File: src/rtl/top_memory_access_if.sv
// Data-memory bus between the memory stage (master) and the memory/fabric (slave).
// req/we/addr/be/wdata are held by the master until ack; rdata is valid in the ack cycle.
interface top_memory_access_if #(
    parameter int unsigned XLEN = 32
);
    logic            req;
    logic            we;
    logic [XLEN-1:0] addr;
    logic [3:0]      be;
    logic [XLEN-1:0] wdata;
    logic            ack;
    logic [XLEN-1:0] rdata;

    modport master (
        output req, we, addr, be, wdata,
        input  ack, rdata
    );

    modport slave (
        input  req, we, addr, be, wdata,
        output ack, rdata
    );
endinterface

File: src/rtl/top_memory_access.sv
// Memory stage: load/store over a req/ack bus with lane steering, extension,
// misalign detection and an ack timeout, feeding the *_mw writeback latch.
module top_memory_access #(
    parameter int unsigned XLEN          = 32,
    parameter int unsigned OPLEN         = 16,
    parameter int unsigned TIMEOUT       = 255,
    parameter int unsigned MEM_LOAD_BIT  = 0,
    parameter int unsigned MEM_STORE_BIT = 1,
    parameter int unsigned FUNCT3_BIT_L  = 2,
    parameter int unsigned FUNCT3_BIT_M  = 4
) (
    input  logic                 clk,
    input  logic                 rst,
    input  logic                 phase_memory,
    input  logic [OPLEN-1:0]     decoded_op_em,
    input  logic [XLEN-1:0]      rs2data_em,
    input  logic                 jump_state_em,
    input  logic [4:0]           rdsel_em,
    input  logic [XLEN-1:0]      next_pc_em,
    input  logic [XLEN-1:0]      alu_out_em,
    top_memory_access_if.master  dmem,
    output logic [OPLEN-1:0]     decoded_op_mw,
    output logic [4:0]           rdsel_mw,
    output logic [XLEN-1:0]      next_pc_mw,
    output logic                 jump_state_mw,
    output logic [XLEN-1:0]      alu_out_mw,
    output logic [XLEN-1:0]      load_data_mw,
    output logic [1:0]           mem_err_mw,
    output logic                 stall_memory
);

    typedef enum logic [0:0] {StIdle, StReq} state_e;

    localparam logic [7:0] LastCnt = 8'(TIMEOUT - 1);
    localparam logic [1:0] ErrOk   = 2'b00;
    localparam logic [1:0] ErrMis  = 2'b01;
    localparam logic [1:0] ErrTo   = 2'b10;

    state_e          r_state;
    state_e          w_state_nxt;

    logic            r_req;
    logic            r_we;
    logic [XLEN-1:0] r_addr;
    logic [3:0]      r_be;
    logic [XLEN-1:0] r_wdata;
    logic [2:0]      r_f3;
    logic [1:0]      r_off;
    logic            r_is_load;
    logic [7:0]      r_cnt;

    logic            w_is_load;
    logic            w_is_store;
    logic            w_memop;
    logic [2:0]      w_f3;
    logic [1:0]      w_off;
    logic            w_misal;
    logic [3:0]      w_be;
    logic [XLEN-1:0] w_wdata;
    logic [XLEN-1:0] w_lane;
    logic [XLEN-1:0] w_ext;

    logic            w_stall;
    logic            w_latch;
    logic            w_issue;
    logic            w_done;
    logic [1:0]      w_err;
    logic [XLEN-1:0] w_load;

    assign w_is_load  = decoded_op_em[MEM_LOAD_BIT];
    assign w_is_store = decoded_op_em[MEM_STORE_BIT];
    assign w_memop    = w_is_load | w_is_store;
    assign w_f3       = decoded_op_em[FUNCT3_BIT_M:FUNCT3_BIT_L];
    assign w_off      = alu_out_em[1:0];

    assign w_misal = ((w_f3[1:0] == 2'b01) && w_off[0]) ||
                     ((w_f3[1:0] == 2'b10) && (w_off != 2'b00));

    // Store lane steering; loads always fetch the whole word.
    always_comb begin
        w_be    = 4'b1111;
        w_wdata = rs2data_em;
        if (w_is_store) begin
            unique case (w_f3[1:0])
                2'b00: begin
                    w_be    = 4'b0001 << w_off;
                    w_wdata = {(XLEN/8){rs2data_em[7:0]}};
                end
                2'b01: begin
                    w_be    = 4'b0011 << {w_off[1], 1'b0};
                    w_wdata = {(XLEN/16){rs2data_em[15:0]}};
                end
                default: begin
                    w_be    = 4'b1111;
                    w_wdata = rs2data_em;
                end
            endcase
        end
    end

    // Extraction uses the offset/width captured at issue, not the live inputs.
    assign w_lane = dmem.rdata >> {r_off, 3'b000};

    always_comb begin
        w_ext = dmem.rdata;
        unique case (r_f3)
            3'b000:  w_ext = {{(XLEN-8){w_lane[7]}}, w_lane[7:0]};
            3'b100:  w_ext = {{(XLEN-8){1'b0}}, w_lane[7:0]};
            3'b001:  w_ext = {{(XLEN-16){w_lane[15]}}, w_lane[15:0]};
            3'b101:  w_ext = {{(XLEN-16){1'b0}}, w_lane[15:0]};
            default: w_ext = dmem.rdata;
        endcase
    end

    always_ff @(posedge clk or posedge rst) begin
        if (rst) begin
            r_state <= StIdle;
        end else begin
            r_state <= w_state_nxt;
        end
    end

    always_comb begin
        w_state_nxt = r_state;
        w_stall     = 1'b0;
        w_latch     = 1'b0;
        w_issue     = 1'b0;
        w_done      = 1'b0;
        w_err       = ErrOk;
        w_load      = '0;
        unique case (r_state)
            StIdle: begin
                if (phase_memory) begin
                    if (!w_memop) begin
                        w_latch = 1'b1;
                    end else if (w_misal) begin
                        w_latch = 1'b1;
                        w_err   = ErrMis;
                    end else begin
                        w_stall     = 1'b1;
                        w_issue     = 1'b1;
                        w_state_nxt = StReq;
                    end
                end
            end
            StReq: begin
                // An ack in the final allowed cycle wins over the timeout.
                if (dmem.ack) begin
                    w_latch     = 1'b1;
                    w_done      = 1'b1;
                    w_load      = r_is_load ? w_ext : '0;
                    w_state_nxt = StIdle;
                end else if (r_cnt == LastCnt) begin
                    w_latch     = 1'b1;
                    w_done      = 1'b1;
                    w_err       = ErrTo;
                    w_state_nxt = StIdle;
                end else begin
                    w_stall = 1'b1;
                end
            end
            default: w_state_nxt = StIdle;
        endcase
    end

    always_ff @(posedge clk or posedge rst) begin
        if (rst) begin
            r_req     <= 1'b0;
            r_we      <= 1'b0;
            r_addr    <= '0;
            r_be      <= 4'b0000;
            r_wdata   <= '0;
            r_f3      <= 3'b000;
            r_off     <= 2'b00;
            r_is_load <= 1'b0;
            r_cnt     <= 8'd0;
        end else begin
            if (w_issue) begin
                r_req     <= 1'b1;
                r_we      <= w_is_store;
                r_addr    <= {alu_out_em[XLEN-1:2], 2'b00};
                r_be      <= w_be;
                r_wdata   <= w_wdata;
                r_f3      <= w_f3;
                r_off     <= w_off;
                r_is_load <= w_is_load & ~w_is_store;
                r_cnt     <= 8'd0;
            end else if (w_done) begin
                r_req <= 1'b0;
            end else if (r_state == StReq) begin
                r_cnt <= r_cnt + 8'd1;
            end
        end
    end

    always_ff @(posedge clk or posedge rst) begin
        if (rst) begin
            decoded_op_mw <= '0;
            rdsel_mw      <= 5'd0;
            next_pc_mw    <= '0;
            jump_state_mw <= 1'b0;
            alu_out_mw    <= '0;
            load_data_mw  <= '0;
            mem_err_mw    <= ErrOk;
        end else if (w_latch) begin
            decoded_op_mw <= decoded_op_em;
            rdsel_mw      <= rdsel_em;
            next_pc_mw    <= next_pc_em;
            jump_state_mw <= jump_state_em;
            alu_out_mw    <= alu_out_em;
            load_data_mw  <= w_load;
            mem_err_mw    <= w_err;
        end
    end

    assign dmem.req     = r_req;
    assign dmem.we      = r_we;
    assign dmem.addr    = r_addr;
    assign dmem.be      = r_be;
    assign dmem.wdata   = r_wdata;
    assign stall_memory = w_stall;

endmodule

File: src/flat_wrapper.sv
// flat-port wrapper written by rule: the top's interface ports become plain ports
module top_memory_access_flat 
#(
    parameter int unsigned XLEN          = 32,
    parameter int unsigned OPLEN         = 16,
    parameter int unsigned TIMEOUT       = 255,
    parameter int unsigned MEM_LOAD_BIT  = 0,
    parameter int unsigned MEM_STORE_BIT = 1,
    parameter int unsigned FUNCT3_BIT_L  = 2,
    parameter int unsigned FUNCT3_BIT_M  = 4
)
  (clk, rst, phase_memory, decoded_op_em, rs2data_em, jump_state_em, rdsel_em, next_pc_em, alu_out_em, decoded_op_mw, rdsel_mw, next_pc_mw, jump_state_mw, alu_out_mw, load_data_mw, mem_err_mw, stall_memory, dmem_req, dmem_we, dmem_addr, dmem_be, dmem_wdata, dmem_ack, dmem_rdata);
  top_memory_access_if #(.XLEN(XLEN)) dmem_i ();
  input  logic clk;
  input  logic rst;
  input  logic phase_memory;
  input  logic [OPLEN-1:0] decoded_op_em;
  input  logic [XLEN-1:0] rs2data_em;
  input  logic jump_state_em;
  input  logic [4:0] rdsel_em;
  input  logic [XLEN-1:0] next_pc_em;
  input  logic [XLEN-1:0] alu_out_em;
  output logic [OPLEN-1:0] decoded_op_mw;
  output logic [4:0] rdsel_mw;
  output logic [XLEN-1:0] next_pc_mw;
  output logic jump_state_mw;
  output logic [XLEN-1:0] alu_out_mw;
  output logic [XLEN-1:0] load_data_mw;
  output logic [1:0] mem_err_mw;
  output logic stall_memory;
  output wire logic [$bits(dmem_i.req)-1:0] dmem_req;
  output wire logic [$bits(dmem_i.we)-1:0] dmem_we;
  output wire logic [$bits(dmem_i.addr)-1:0] dmem_addr;
  output wire logic [$bits(dmem_i.be)-1:0] dmem_be;
  output wire logic [$bits(dmem_i.wdata)-1:0] dmem_wdata;
  input wire logic [$bits(dmem_i.ack)-1:0] dmem_ack;
  input wire logic [$bits(dmem_i.rdata)-1:0] dmem_rdata;
  assign dmem_req = dmem_i.req;
  assign dmem_we = dmem_i.we;
  assign dmem_addr = dmem_i.addr;
  assign dmem_be = dmem_i.be;
  assign dmem_wdata = dmem_i.wdata;
  assign dmem_i.ack = dmem_ack;
  assign dmem_i.rdata = dmem_rdata;
  top_memory_access #(.XLEN(XLEN), .OPLEN(OPLEN), .TIMEOUT(TIMEOUT), .MEM_LOAD_BIT(MEM_LOAD_BIT), .MEM_STORE_BIT(MEM_STORE_BIT), .FUNCT3_BIT_L(FUNCT3_BIT_L), .FUNCT3_BIT_M(FUNCT3_BIT_M)) u_core (.clk(clk), .rst(rst), .phase_memory(phase_memory), .decoded_op_em(decoded_op_em), .rs2data_em(rs2data_em), .jump_state_em(jump_state_em), .rdsel_em(rdsel_em), .next_pc_em(next_pc_em), .alu_out_em(alu_out_em), .dmem(dmem_i), .decoded_op_mw(decoded_op_mw), .rdsel_mw(rdsel_mw), .next_pc_mw(next_pc_mw), .jump_state_mw(jump_state_mw), .alu_out_mw(alu_out_mw), .load_data_mw(load_data_mw), .mem_err_mw(mem_err_mw), .stall_memory(stall_memory));
endmodule
File: config.mk
export PLATFORM = asap7
export DESIGN_NAME = top_memory_access_flat
export DESIGN_NICKNAME = d
export VERILOG_FILES = /design/src/rtl/top_memory_access_if.sv /design/src/rtl/top_memory_access.sv /design/src/flat_wrapper.sv
export SDC_FILE = /design/constraint.sdc
export NUM_CORES = 1
export LEC_CHECK = 0
export BUFFER_PORTS_ARGS = -buffer_cell BUFx4_ASAP7_75t_R
export CORE_MARGIN = 0.75
export CORE_UTILIZATION = 53
export CORNER = TC
export DETAILED_ROUTE_END_ITERATION = 8
export PLACE_DENSITY_LB_ADDON = 0.2
export SLEW_MARGIN = 10
export SYNTH_ARGS = -nofsm -noshare
export SYNTH_HDL_FRONTEND = slang
export SYNTH_SLANG_ARGS = --single-unit
File: constraint.sdc
# times in ps, capacitances in fF
create_clock -name clk -period 670 [get_ports clk]
set_input_delay 33.5 -clock clk [delete_from_list [all_inputs] [get_ports clk]]
set_output_delay 33.5 -clock clk [all_outputs]
set_load 3 [all_outputs]
== Yosys cells after proc, flatten, opt, wreduce, memory -nomap -nowiden ==
Cells that the tools add are included.

* Bits in registers: 203
* Input port bits: 154
* Logic and storage cells: 74

* $add $sub $neg: 1
* Equality and inequality tests: 7
* Shift-type cells: 3
* Mux-type cells: 33
* Bitwise gates (word level): 4
* Reductions and logical operators: 9

{| class="wikitable"
|+ Operators with widths
! operator !! count
|-
| two-way mux 32 bit || 4
|-
| one-hot mux 32 bit (4 select lines) || 1
|-
| one-hot mux 32 bit (2 select lines) || 1
|-
| >> shifter 32 x 5 -> 16 bit || 1
|-
| two-way mux 8 bit || 3
|-
| two-way mux 1 bit || 15
|-
| adder 8 x 1 -> 8 bit (second input constant) || 1
|-
| equality test 8 bit (second input constant) || 1
|-
| two-way mux 2 bit || 4
|-
| one-hot mux 4 bit (2 select lines) || 1
|-
| equality test 3 bit (second input constant) || 2
|-
| nonzero test 2 bit || 3
|-
| two-way mux 4 bit || 1
|-
| one-hot mux 1 bit (2 select lines) || 2
|-
| one-hot mux 2 bit (2 select lines) || 1
|-
| left shift 1 x 2 -> 4 bit (first input constant) || 1
|-
| left shift 2 x 2 -> 4 bit (first input constant) || 1
|-
| equality test 3 x 1 -> 1 bit (second input constant) || 1
|-
| zero test 3 bit || 1
|-
| equality test 2 x 1 -> 1 bit (second input constant) || 1
|-
| equality test 2 bit (second input constant) || 1
|-
| logical AND 1 bit || 2
|-
| zero test 2 bit || 1
|-
| inequality test 2 x 1 -> 1 bit (second input constant) || 1
|-
| other kinds (5) || 6
|}

== Depth between registers and ports, before layout ==
Gate-level depths: netlist of run 1.

* Depth after elaboration: 9
* Mapped depth: 8
* Mapped depth without buffers: 5

== Worst setup path after synthesis of run 1 ==
Ideal clock, no wire load.

* Path kind: register -> register
* From: register u_core.r_cnt[5]
* To: register u_core.alu_out_mw[16]
* Library setup time: 18.8 ps
* Arrival: 307.5 ps
* Path slack: 343.7 ps
* Cell stages (with the launch flop): 8
* Buffers on the path: 2
* Clock period less this slack: 326.3 ps
* Cells stage by stage: DFFASRHQNx1 -> OR4x1 -> OR5x1 -> AOI21x1 -> BUFx3 -> BUFx2 -> OR3x1 -> OA21x2

* Cells in the longest elaborated chain, start to end: 4

{| class="wikitable"
|+ Ends and longest elaborated chain
! element !! line !! text
|-
| start: declaration || top_memory_access.sv:50 || <nowiki>logic [7:0] r_cnt;</nowiki>
|-
| start signal: assignment || top_memory_access.sv:191 || <nowiki>r_cnt <= r_cnt + 8'd1;</nowiki>
|-
| equality test 8 bit || top_memory_access.sv:153 || <nowiki>end else if (r_cnt == LastCnt) begin</nowiki>
|-
| two-way mux 1 bit || top_memory_access.sv:153 ||
|-
| two-way mux 1 bit || top_memory_access.sv:148 || <nowiki>if (dmem.ack) begin</nowiki>
|-
| one-hot mux 1 bit (2 select lines) || top_memory_access.sv:131 || <nowiki>unique case (r_state)</nowiki>
|-
| end signal: assignment || top_memory_access.sv:210 || <nowiki>alu_out_mw <= alu_out_em;</nowiki>
|-
| end: declaration || top_memory_access.sv:26 || <nowiki>output logic [XLEN-1:0] alu_out_mw,</nowiki>
|}

Every way passes these cells.
A chain may end at the register's enable or synchronous reset.

== Worst setup path after layout of run 1 ==
* From: register u_core.r_state
* To: output port stall_memory

* Cells in the longest elaborated chain, start to end: 2

{| class="wikitable"
|+ Ends and longest elaborated chain
! element !! line !! text
|-
| start: declaration || top_memory_access.sv:39 || <nowiki>state_e r_state;</nowiki>
|-
| start signal: assignment || top_memory_access.sv:117 || <nowiki>r_state <= StIdle;</nowiki>
|-
| start signal: assignment || top_memory_access.sv:119 || <nowiki>r_state <= w_state_nxt;</nowiki>
|-
| inverter 1 bit || top_memory_access.sv:131 ||
|-
| one-hot mux 1 bit (2 select lines) (*) || top_memory_access.sv:131 ||
|-
| end: declaration || flat_wrapper.sv:30 || <nowiki>output logic stall_memory;</nowiki>
|}

Mark *: on every way between the ends. The rest lies on a longest branch, timed or not.

==> impl_metrics.json, run 1 <==
{
  "status": "complete, no violations",
  "fill_cells": 1089,
  "num_rows": 60,
  "total_power_mw": 1.46,
  "timing.final.max_slew_violations": 0,
  "io_buffers": 342,
  "min_delay_path_depth": 4,
  "grt_pass1_wl_um": 6390,
  "r2r_cells": 6,
  "drtIter0Drc": 405,
  "wl_m3_um": 2280,
  "hold_class": "input port to flip-flop",
  "routedWlPerCell_um": 2.20,
  "ys_ff_latch": 203,
  "grt_use_total_pct": 15.3,
  "yosysSeqAreaShare_pct": 54.1,
  "clk_latency_ps": 95,
  "fin_ws_ps": 209,
  "dpl.cell_count": 1597,
  "multiInputGateArea_um2": 51.1,
  "fmax_mhz": 2170,
  "final_area_um2": 218,
  "drc_errors": 0,
  "synth_ff_type": "DFFASRHQNx1",
  "final-hold-violation-count": 0,
  "cap_violations": 0,
  "path_class": "flip-flop to output port",
  "chipHeight_um": 17.9,
  "async_flop_share_pct": 100,
  "reg2reg_setup_slack_ps": 229,
  "critPathArrivalTime_ps": 428,
  "die_w_um": 17.9,
  "fin_skew_ps": 6.81,
  "final_util_pct": 82.4,
  "cp_max_fo": 31,
  "peakVddDrop_mv": 4.79,
  "leakage_nw": 169,
  "whs_endpoint": "u_core.alu_out_mw[25]",
  "cts-root-buf": "BUFx4",
  "dp_hpwl_um": 2590,
  "gp_routability_congestion": 0.594,
  "yosysTopAreaCellShare_pct": 54.1,
  "period_minus_slack_ps": 461,
  "synth.area.top_cells": "DFFASRHQNx1 54%, OA21x2 9.8%, INVx1 6.5%",
  "grt_max_degree": 158,
  "critPathCaptureType": "output port",
  "maxSlewHeadroom_pct": 21.3,
  "area_growth_syn_to_layout_pct": 53.7,
  "viasPerCell": 6.79,
  "start_util_pct": 53.6,
  "synth.largest_area_cell": "DFFASRHQNx1",
  "cts_tree": "built",
  "m4_length_um": 678,
  "wl_m2_um": 1210,
  "r2r_end": "u_core.load_data_mw[4]",
  "first_pass_iters": 5,
  "drt-total-wl_um": 4390,
  "post-place-ws_ps": 261,
  "synthCells": 989,
  "synthesis.area_um2": 142,
  "pin_count": 345,
  "ant_nets": 0,
  "power.density_nw_per_um2": 6690,
  "clkTransAtPathRegs_ps": 16,
  "holdCritStartpoint": "alu_out_em[25]",
  "coreArea_um2": 265,
  "grt_pass1_vias": 12300,
  "holdWs_ps": 5.30,
  "crit_required_ps": 637,
  "n_antenna_cell": 0,
  "worst_pin_slew_ps": 252,
  "ff_latch_area_um2": 77.0,
  "avgSynthCellArea_um2": 0.144,
  "final_nets": 2013,
  "finalNonFillerCells": 1997,
  "ys_types": 33,
  "fin_setup_tns_ps": 0,
  "ys_warn_count": 1,
  "clockBufferDepth": 3,
  "yosysMostFrequentCell": "INVx1",
  "placed_cell_area_um2": 185,
  "post_cts_resized": 0,
  "numCtsBuffers": 25,
  "yosys-top-cells-count": "210 x INVx1, 203 x DFFASRHQNx1, 136 x OA21x2, 100 x OR3x1, 60 x BUFx2",
  "layout-drive-gt1-share_pct": 53.3,
  "grt_overflow": 0,
  "setup_viol": 0,
  "r2r-start": "u_core.r_cnt[4]",
  "via_count": 13600,
  "fp.dieArea_um2": 320,
  "critPathLaunchType": "flip-flop",
  "min_period_over_period_pct": 68.8,
  "cts-htree-levels": 1,
  "rsz0062_at_grt": "false",
  "cts.sinks": 203
}
==> logic make-up (layout without fill, tap and decap cells) <==
group                     after synthesis  count (layout)  synth area share [%]
xor gates and xnor gates                2               2                 0.226
other                                   2             205                0.0615
buffers and inverters                 275             960                  9.91
AOI/OAI and AO/OA                     286             286                  21.9
DFF                                   203             203                  54.1
and+or+nand+nor                       221             221                  13.8
==> metal layers <==
layer,up-vias,part of all wire (%),global-route usage (%)
M7,-,0,0
M6,0,0,0
M5,2,5.1,4.40
M4,293,15,4.90
M3,1463,52,32.6
M2,7024,28,33.2
M1,4779,-,-
==> what timing repair did <==
action,CTS,global route
hold buffers,285,70
setup endpoints to repair,0,0
setup buffers,0,0
hold endpoints to repair,233,75
==> worst max path at each step <==
stage | startpoint | endpoint | slack (ps) | cells after the start
3_3_place_gp | decoded_op_em[2] | u_core.dmem.addr[9] | 265 | 6
6_report | u_core.r_state | stall_memory | 209 | 4
4_1_cts | u_core.r_state | stall_memory | 210 | 4
5_1_grt | u_core.r_state | stall_memory | 195 | 4
3_5_place_dp | decoded_op_em[2] | u_core.dmem.addr[12] | 261 | 6
2_1_floorplan | rst | u_core.alu_out_mw[0] | 80 | 1
==> cell usage in the layout (no fill, tap or decap), types with 3 or more instances in the layout <==
cell	count
BUFx3	6
OA21x2	136
OA211x2	31
BUFx8	34
AND2x2	29
TIEHIx1	203
BUFx10	3
NAND2x1	22
INVx1	209
AO21x1	53
AO221x1	31
OR2x2	48
BUFx4	345
AO32x1	13
DFFASRHQNx1	203
NOR2x1	5
OAI21x1	3
BUFx2	360
OR3x1	100
AOI21x1	12
AND3x1	10
==> flip-flops by register name, summed over array words and instances, names as in the netlist, 3 cells and up <==
| signal | flops |
|---|---|
| u_core.rdsel_mw | 5 |
| u_core.load_data_mw | 32 |
| u_core.alu_out_mw | 32 |
| u_core.next_pc_mw | 32 |
| u_core.dmem.wdata | 32 |
| u_core.r_f3 | 3 |
| u_core.r_cnt | 8 |
| u_core.dmem.addr | 30 |
| u_core.decoded_op_mw | 16 |
| u_core.dmem.be | 4 |
==> final cells by class <==
class / instances / share of cell area (%)
clock buffers: 44 / 3.22
tie cells: 205 / 4.10
inverters: 210 / 4.22
multi-input cells: 509 / 23.4
flip-flops and latches: 203 / 35.2
repair buffers: 705 / 28.2
clock inverters: 1 / 0.0334
well taps: 120 / 1.60
==> power breakdown <==
part           total (mW)  internal, mW  leakage [nW]  switching [mW]
Clock               0.327         0.198          9.51           0.129
Sequential          0.494         0.451          36.4          0.0432
Combinational       0.640         0.331           124           0.308
Total                1.46         0.980           169           0.481
==> worst max-delay path, stage by stage (launching register included) <==
cell and delay, ps:
DFFASRHQNx1 88, OA211x2 63, AND3x1 95, AO21x1 51, BUFx4 33
No activity file was read; power rests on OpenSTA's default activity.
==> run 2: changes to the inputs <==
Settings changed: CORE_UTILIZATION 53 to 48.
Clock period 670 ps to 375 ps, I/O delays scaled along.
==> run 2 against run 1 <==
The run now ends with hold timing, setup timing unresolved. Global-route usage down 1.3 points. Critical path type is now flip-flop to flip-flop. Total power increased by 82%. Die area increased by 9.5%. Critical endpoint is now u_core.alu_out_mw[24]. Setup slack worse by 220 ps. Via count grew 3.2%.
==> impl_metrics.json, run 2 (synthesis gave the netlist of run 1 again) <==
{
  "critPathArrivalTime_ps": 473,
  "pin_count": 345,
  "area_growth_syn_to_layout_pct": 59.3,
  "startpoint": "u_core.r_cnt[5]",
  "fin_ws_ps": -12.4,
  "r2r_cells": 7,
  "reg2reg_setup_slack_ps": -12,
  "switching_share_pct": 32.9,
  "post_cts_resized": 0,
  "leakage_nw": 179,
  "clkTransAtPathRegs_ps": 16,
  "final_nets": 2122,
  "setup.worst_path.end": "u_core.alu_out_mw[24]",
  "cp_max_fo": 66,
  "drtIter0Drc": 505,
  "wl_m3_um": 2210,
  "final_util_pct": 77.6,
  "m4_length_um": 639,
  "fin_skew_ps": 6.80,
  "maxSlewHeadroom_pct": 29.5,
  "power.share.clock_pct": 20.3,
  "period_minus_slack_ps": 387,
  "peakVddDrop_mv": 4.93,
  "routedWlPerCell_um": 2.09,
  "final_common_cell": "BUFx2",
  "n_antenna_cell": 0,
  "num_rows": 63,
  "hold_class": "input port to async pin",
  "dp_hpwl_um": 2630,
  "final-hold-violation-count": 1,
  "numCtsBuffers": 25,
  "coreArea_um2": 292,
  "grt_overflow": 0,
  "r2r_end": "u_core.alu_out_mw[24]",
  "setup_viol": 33,
  "grt_pass1_wl_um": 6280,
  "grt_pass1_vias": 12400,
  "power.density_nw_per_um2": 11700,
  "grt_max_degree": 84,
  "viasPerCell": 6.63,
  "cts-root-buf": "BUFx4",
  "wl_m2_um": 1300,
  "fp.dieArea_um2": 350,
  "cap_violations": 0,
  "critPathLaunchType": "flip-flop",
  "p_int_mw": 1.78,
  "path_class": "flip-flop to flip-flop",
  "crit_required_ps": 461,
  "die_w_um": 18.7,
  "cts-htree-levels": 1,
  "status": "finished with violations",
  "clk_latency_ps": 96,
  "layout-drive-gt1-share_pct": 55.8,
  "clockBufferDepth": 3,
  "seqPwrFrac_pct": 32.8,
  "chipHeight_um": 18.7,
  "min_period_over_period_pct": 103,
  "grt_use_total_pct": 14.0,
  "multiInputGateArea_um2": 51.1,
  "combPwrFrac_pct": 46.8,
  "final_cell_mix": "463 x BUFx2, 345 x BUFx4, 209 x INVx1",
  "io_buffers": 342,
  "fill_cells": 1281,
  "ant_nets": 0,
  "cts_tree": "built",
  "post-place-ws_ps": 48.9,
  "drc_errors": 0,
  "drt-total-wl_um": 4410,
  "cts.sinks": 203,
  "worst_pin_slew_ps": 226,
  "fmax_mhz": 2580,
  "gp_routability_congestion": 0.596,
  "r2r-start": "u_core.r_cnt[5]",
  "ff_latch_area_um2": 77.0,
  "failed_checks": "hold timing, setup timing",
  "timing.final.max_slew_violations": 0,
  "holdWs_ps": -1.18,
  "start_util_pct": 48.7,
  "first_pass_iters": 5,
  "critPathCaptureType": "flip-flop",
  "power.switching_mw": 0.873,
  "via_count": 14000
}
run 2: area by class of cell:
| class | instances | share of cell area [%] |
|---|---|---|
| tie cells | 205 | 3.96 |
| repair buffers | 814 | 31.0 |
| flip-flops and latches | 203 | 34.0 |
| clock buffers | 44 | 2.82 |
| well taps | 126 | 1.62 |
| inverters | 210 | 4.08 |
| multi-input cells | 509 | 22.5 |
run 2: routing by layer:
metal,global-route usage (%),part of all wire (%)
M2,30.6,30
M3,29.3,50
M4,4.70,14
M5,4.13,5.8
M6,0,0
M7,0,0
run 2: worst min-delay path by stage:
stage                           from                 endpoint  slack, ps  cells past startpoint
CTS                   rs2data_em[17]    u_core.dmem.wdata[17]        -33                      4
global placement       jump_state_em     u_core.jump_state_mw         53                      2
detailed placement    next_pc_em[16]    u_core.next_pc_mw[16]         54                      2
floorplan             dmem_rdata[15]  u_core.load_data_mw[15]         27                      2
finish                           rst    u_core.next_pc_mw[20]         -1                      5
global route        decoded_op_em[7]  u_core.decoded_op_mw[7]       -0.8                      5
run 2: critical path: stages (launching register included):
cell and delay, ps:
DFFASRHQNx1 71, OR4x1 42, OR5x1 60, AOI21x1 32
NOR2x2 22, BUFx6f 30, OA21x2 52, BUFx2 20
run 2: per-stage QoR:
step | power, mW | area (µm²) | std cells | hold WS, ps | TNS, ps
final | 2.66 | 227 | 2111 | -1.18 | -218
after global routing | 2.73 | 227 | 2111 | -0.816 | -546
after CTS | 2.61 | 218 | 1995 | -32.9 | 0
after detailed placement | 1.94 | 187 | 1614 | 53.6 | 0
after global placement | 1.93 | 187 | 1614 | 53.4 | 0
after floorplan | 1.55 | 151 | 1192 | 27.3 | 0
run 2: power by group through the flow:
stage	Clock (mW)	Sequential [mW]	Combinational, mW
3_3_place_gp	0	0.879	1.06
2_1_floorplan	0	0.875	0.672
5_1_grt	0.565	0.878	1.29
6_report	0.540	0.871	1.24
4_1_cts	0.541	0.868	1.20
3_5_place_dp	0	0.882	1.06
run 2: what timing repair did:
item / 4_1_cts / 5_1_grt
hold buffers: 336 / 116
endpoints found under the setup margin: 1 / 24
pin swaps: 0 / 6
setup buffers: 1 / 0
hold endpoints to repair: 282 / 66
==> run 3: changes to the inputs <==
Settings changed: RECOVER_POWER from default to 25.
==> run 3 against run 2 <==
The run ends with slew limit, setup timing unresolved. Die area did not move. Critical path type unchanged. Non-clock buffer count did not move. Clock skew fell by 0.082 ps. First-iteration DRC count fell by 8.9%. Maximum frequency fell by 2.6%. Sequential power barely moved. Combinational power barely moved. Global-route usage did not move. Sequential share of layout area barely moved. Total power barely moved.
==> impl_metrics.json, run 3 (synthesis gave the netlist of run 1 again) <==
{
  "status": "finished with violations",
  "failed_checks": "slew limit, setup timing",
  "maxSlewHeadroom_pct": -23.9,
  "die_w_um": 18.7,
  "leakage_nw": 178,
  "coreArea_um2": 292,
  "final_cell_mix": "466 x BUFx2, 345 x BUFx4, 209 x INVx1",
  "ant_nets": 0,
  "dp_hpwl_um": 2630,
  "wl_m2_um": 1280,
  "drtIter0Drc": 460,
  "clk_latency_ps": 95,
  "via_count": 14000,
  "clockBufferDepth": 3,
  "drt-total-wl_um": 4400,
  "n_antenna_cell": 0,
  "min_period_over_period_pct": 106,
  "clkTransAtPathRegs_ps": 17,
  "fmax_mhz": 2510,
  "slowest_delay_ps": 71,
  "grt_pass1_vias": 12400,
  "final_nets": 2122,
  "wl_m3_um": 2220,
  "timing.final.max_slew_violations": 84,
  "critPathArrivalTime_ps": 483,
  "routedWlPerCell_um": 2.09,
  "viasPerCell": 6.61,
  "crit_required_ps": 461,
  "dpl.cell_count": 1614,
  "first_pass_iters": 4,
  "cap_violations": 0,
  "post_cts_resized": 0,
  "grt_overflow": 0,
  "setup_viol": 34,
  "cp_cell_sequence": "OR4x1, OR5x1, AOI21x1, NOR2x2, BUFx6f, OA21x2, BUFx2",
  "cp_max_fo": 66,
  "num_rows": 63,
  "hold_class": "input port to flip-flop",
  "io_buffers": 342,
  "cts-htree-levels": 1,
  "cts.sinks": 203,
  "peakVddDrop_mv": 4.92,
  "grt_use_total_pct": 14.0,
  "r2r_cells": 7,
  "fin_ws_ps": -22.6,
  "start_util_pct": 48.7,
  "gp_routability_congestion": 0.596,
  "worst_pin_slew_ps": 397,
  "pin_count": 345,
  "path_class": "flip-flop to flip-flop",
  "grt_pass1_wl_um": 6280,
  "drc_errors": 0,
  "critPathCaptureType": "flip-flop",
  "grt_max_degree": 84,
  "final_common_cell": "BUFx2",
  "area_growth_syn_to_layout_pct": 59.1,
  "placed_cell_area_um2": 187,
  "final_area_um2": 226,
  "min_delay_path_depth": 5,
  "m4_length_um": 652,
  "cp_slowest_cell": "DFFASRHQNx1",
  "cts-root-buf": "BUFx4",
  "final-hold-violation-count": 0,
  "power.density_nw_per_um2": 11700,
  "cts_tree": "built",
  "layout-drive-gt1-share_pct": 55.8,
  "fp.dieArea_um2": 350,
  "fin_skew_ps": 6.71,
  "finalNonFillerCells": 2111,
  "critPathLaunchType": "flip-flop",
  "numCtsBuffers": 25,
  "chipHeight_um": 18.7,
  "period_minus_slack_ps": 398
}
[run 3: per-layer routing]
layer  track usage (%)  share of wire (%)  up-vias
M3                29.3                 50     1360
M6                   0                  0        0
M1                   -                  -     4996
M7                   0                  0        -
M5                4.13                5.8        0
M2                30.6                 29     7295
M4                4.70                 15      304
[run 3: final cells by class]
cell class / count / area (µm²)
Clock buffer: 44 / 6.39
Fill cell: 1285 / 65.8
Inverter: 210 / 9.20
Multi-Input combinational cell: 509 / 51.1
Sequential cell: 203 / 77.0
Tap cell: 126 / 3.67
Tie cell: 205 / 8.97
Timing Repair Buffer: 814 / 70.0
[run 3: power breakdown]
group | switching [mW] | internal, mW | total (mW)
registers | 0.0653 | 0.806 | 0.872
logic | 0.580 | 0.663 | 1.24
clock network | 0.228 | 0.313 | 0.541
total | 0.873 | 1.78 | 2.66
[run 3: repair_timing]
action | 4_1_cts | 5_1_grt
endpoints found under the hold margin | 282 | 66
setup buffers | 1 | 0
hold buffers | 336 | 116
setup endpoints to repair | 1 | 24
pin swaps | 0 | 6
[run 3: final timing paths]
kind / start / slack (ps) / end
worst max-delay path: u_core.r_cnt[5] / -23 / u_core.alu_out_mw[24]
worst min-delay path: next_pc_em[24] / 4 / u_core.next_pc_mw[24]
worst max register to register: u_core.r_cnt[5] / -23 / u_core.alu_out_mw[24]
worst min register to register: u_core.load_data_mw[15] / 58 / u_core.load_data_mw[15]
max in group asynchronous: rst / 56 / u_core.alu_out_mw[12]
min in group asynchronous: rst / 61 / u_core.next_pc_mw[3]
[run 3: critical path, delay by kind of cell, from the launching register on]
| kind | cells | cell delay (ps) |
|---|---|---|
| buf+inv | 2 | 50 |
| flops | 1 | 71 |
| compound gates | 2 | 87 |
| simple gates | 3 | 124 |
[run 3: stage by stage]
step | hold WS [ps] | power, mW | util, % | setup slack [ps] | setup TNS (ps)
5_1_grt | -0.816 | 2.73 | 77.5 | -21.7 | -546
2_1_floorplan | 27.3 | 1.55 | - | 48.7 | 0
6_report | 3.81 | 2.66 | 77.5 | -22.6 | -555
3_3_place_gp | 53.4 | 1.93 | 64.1 | 50.8 | 0
3_5_place_dp | 53.6 | 1.94 | 64.1 | 48.9 | 0
4_1_cts | -32.9 | 2.61 | 74.7 | 18.1 | 0
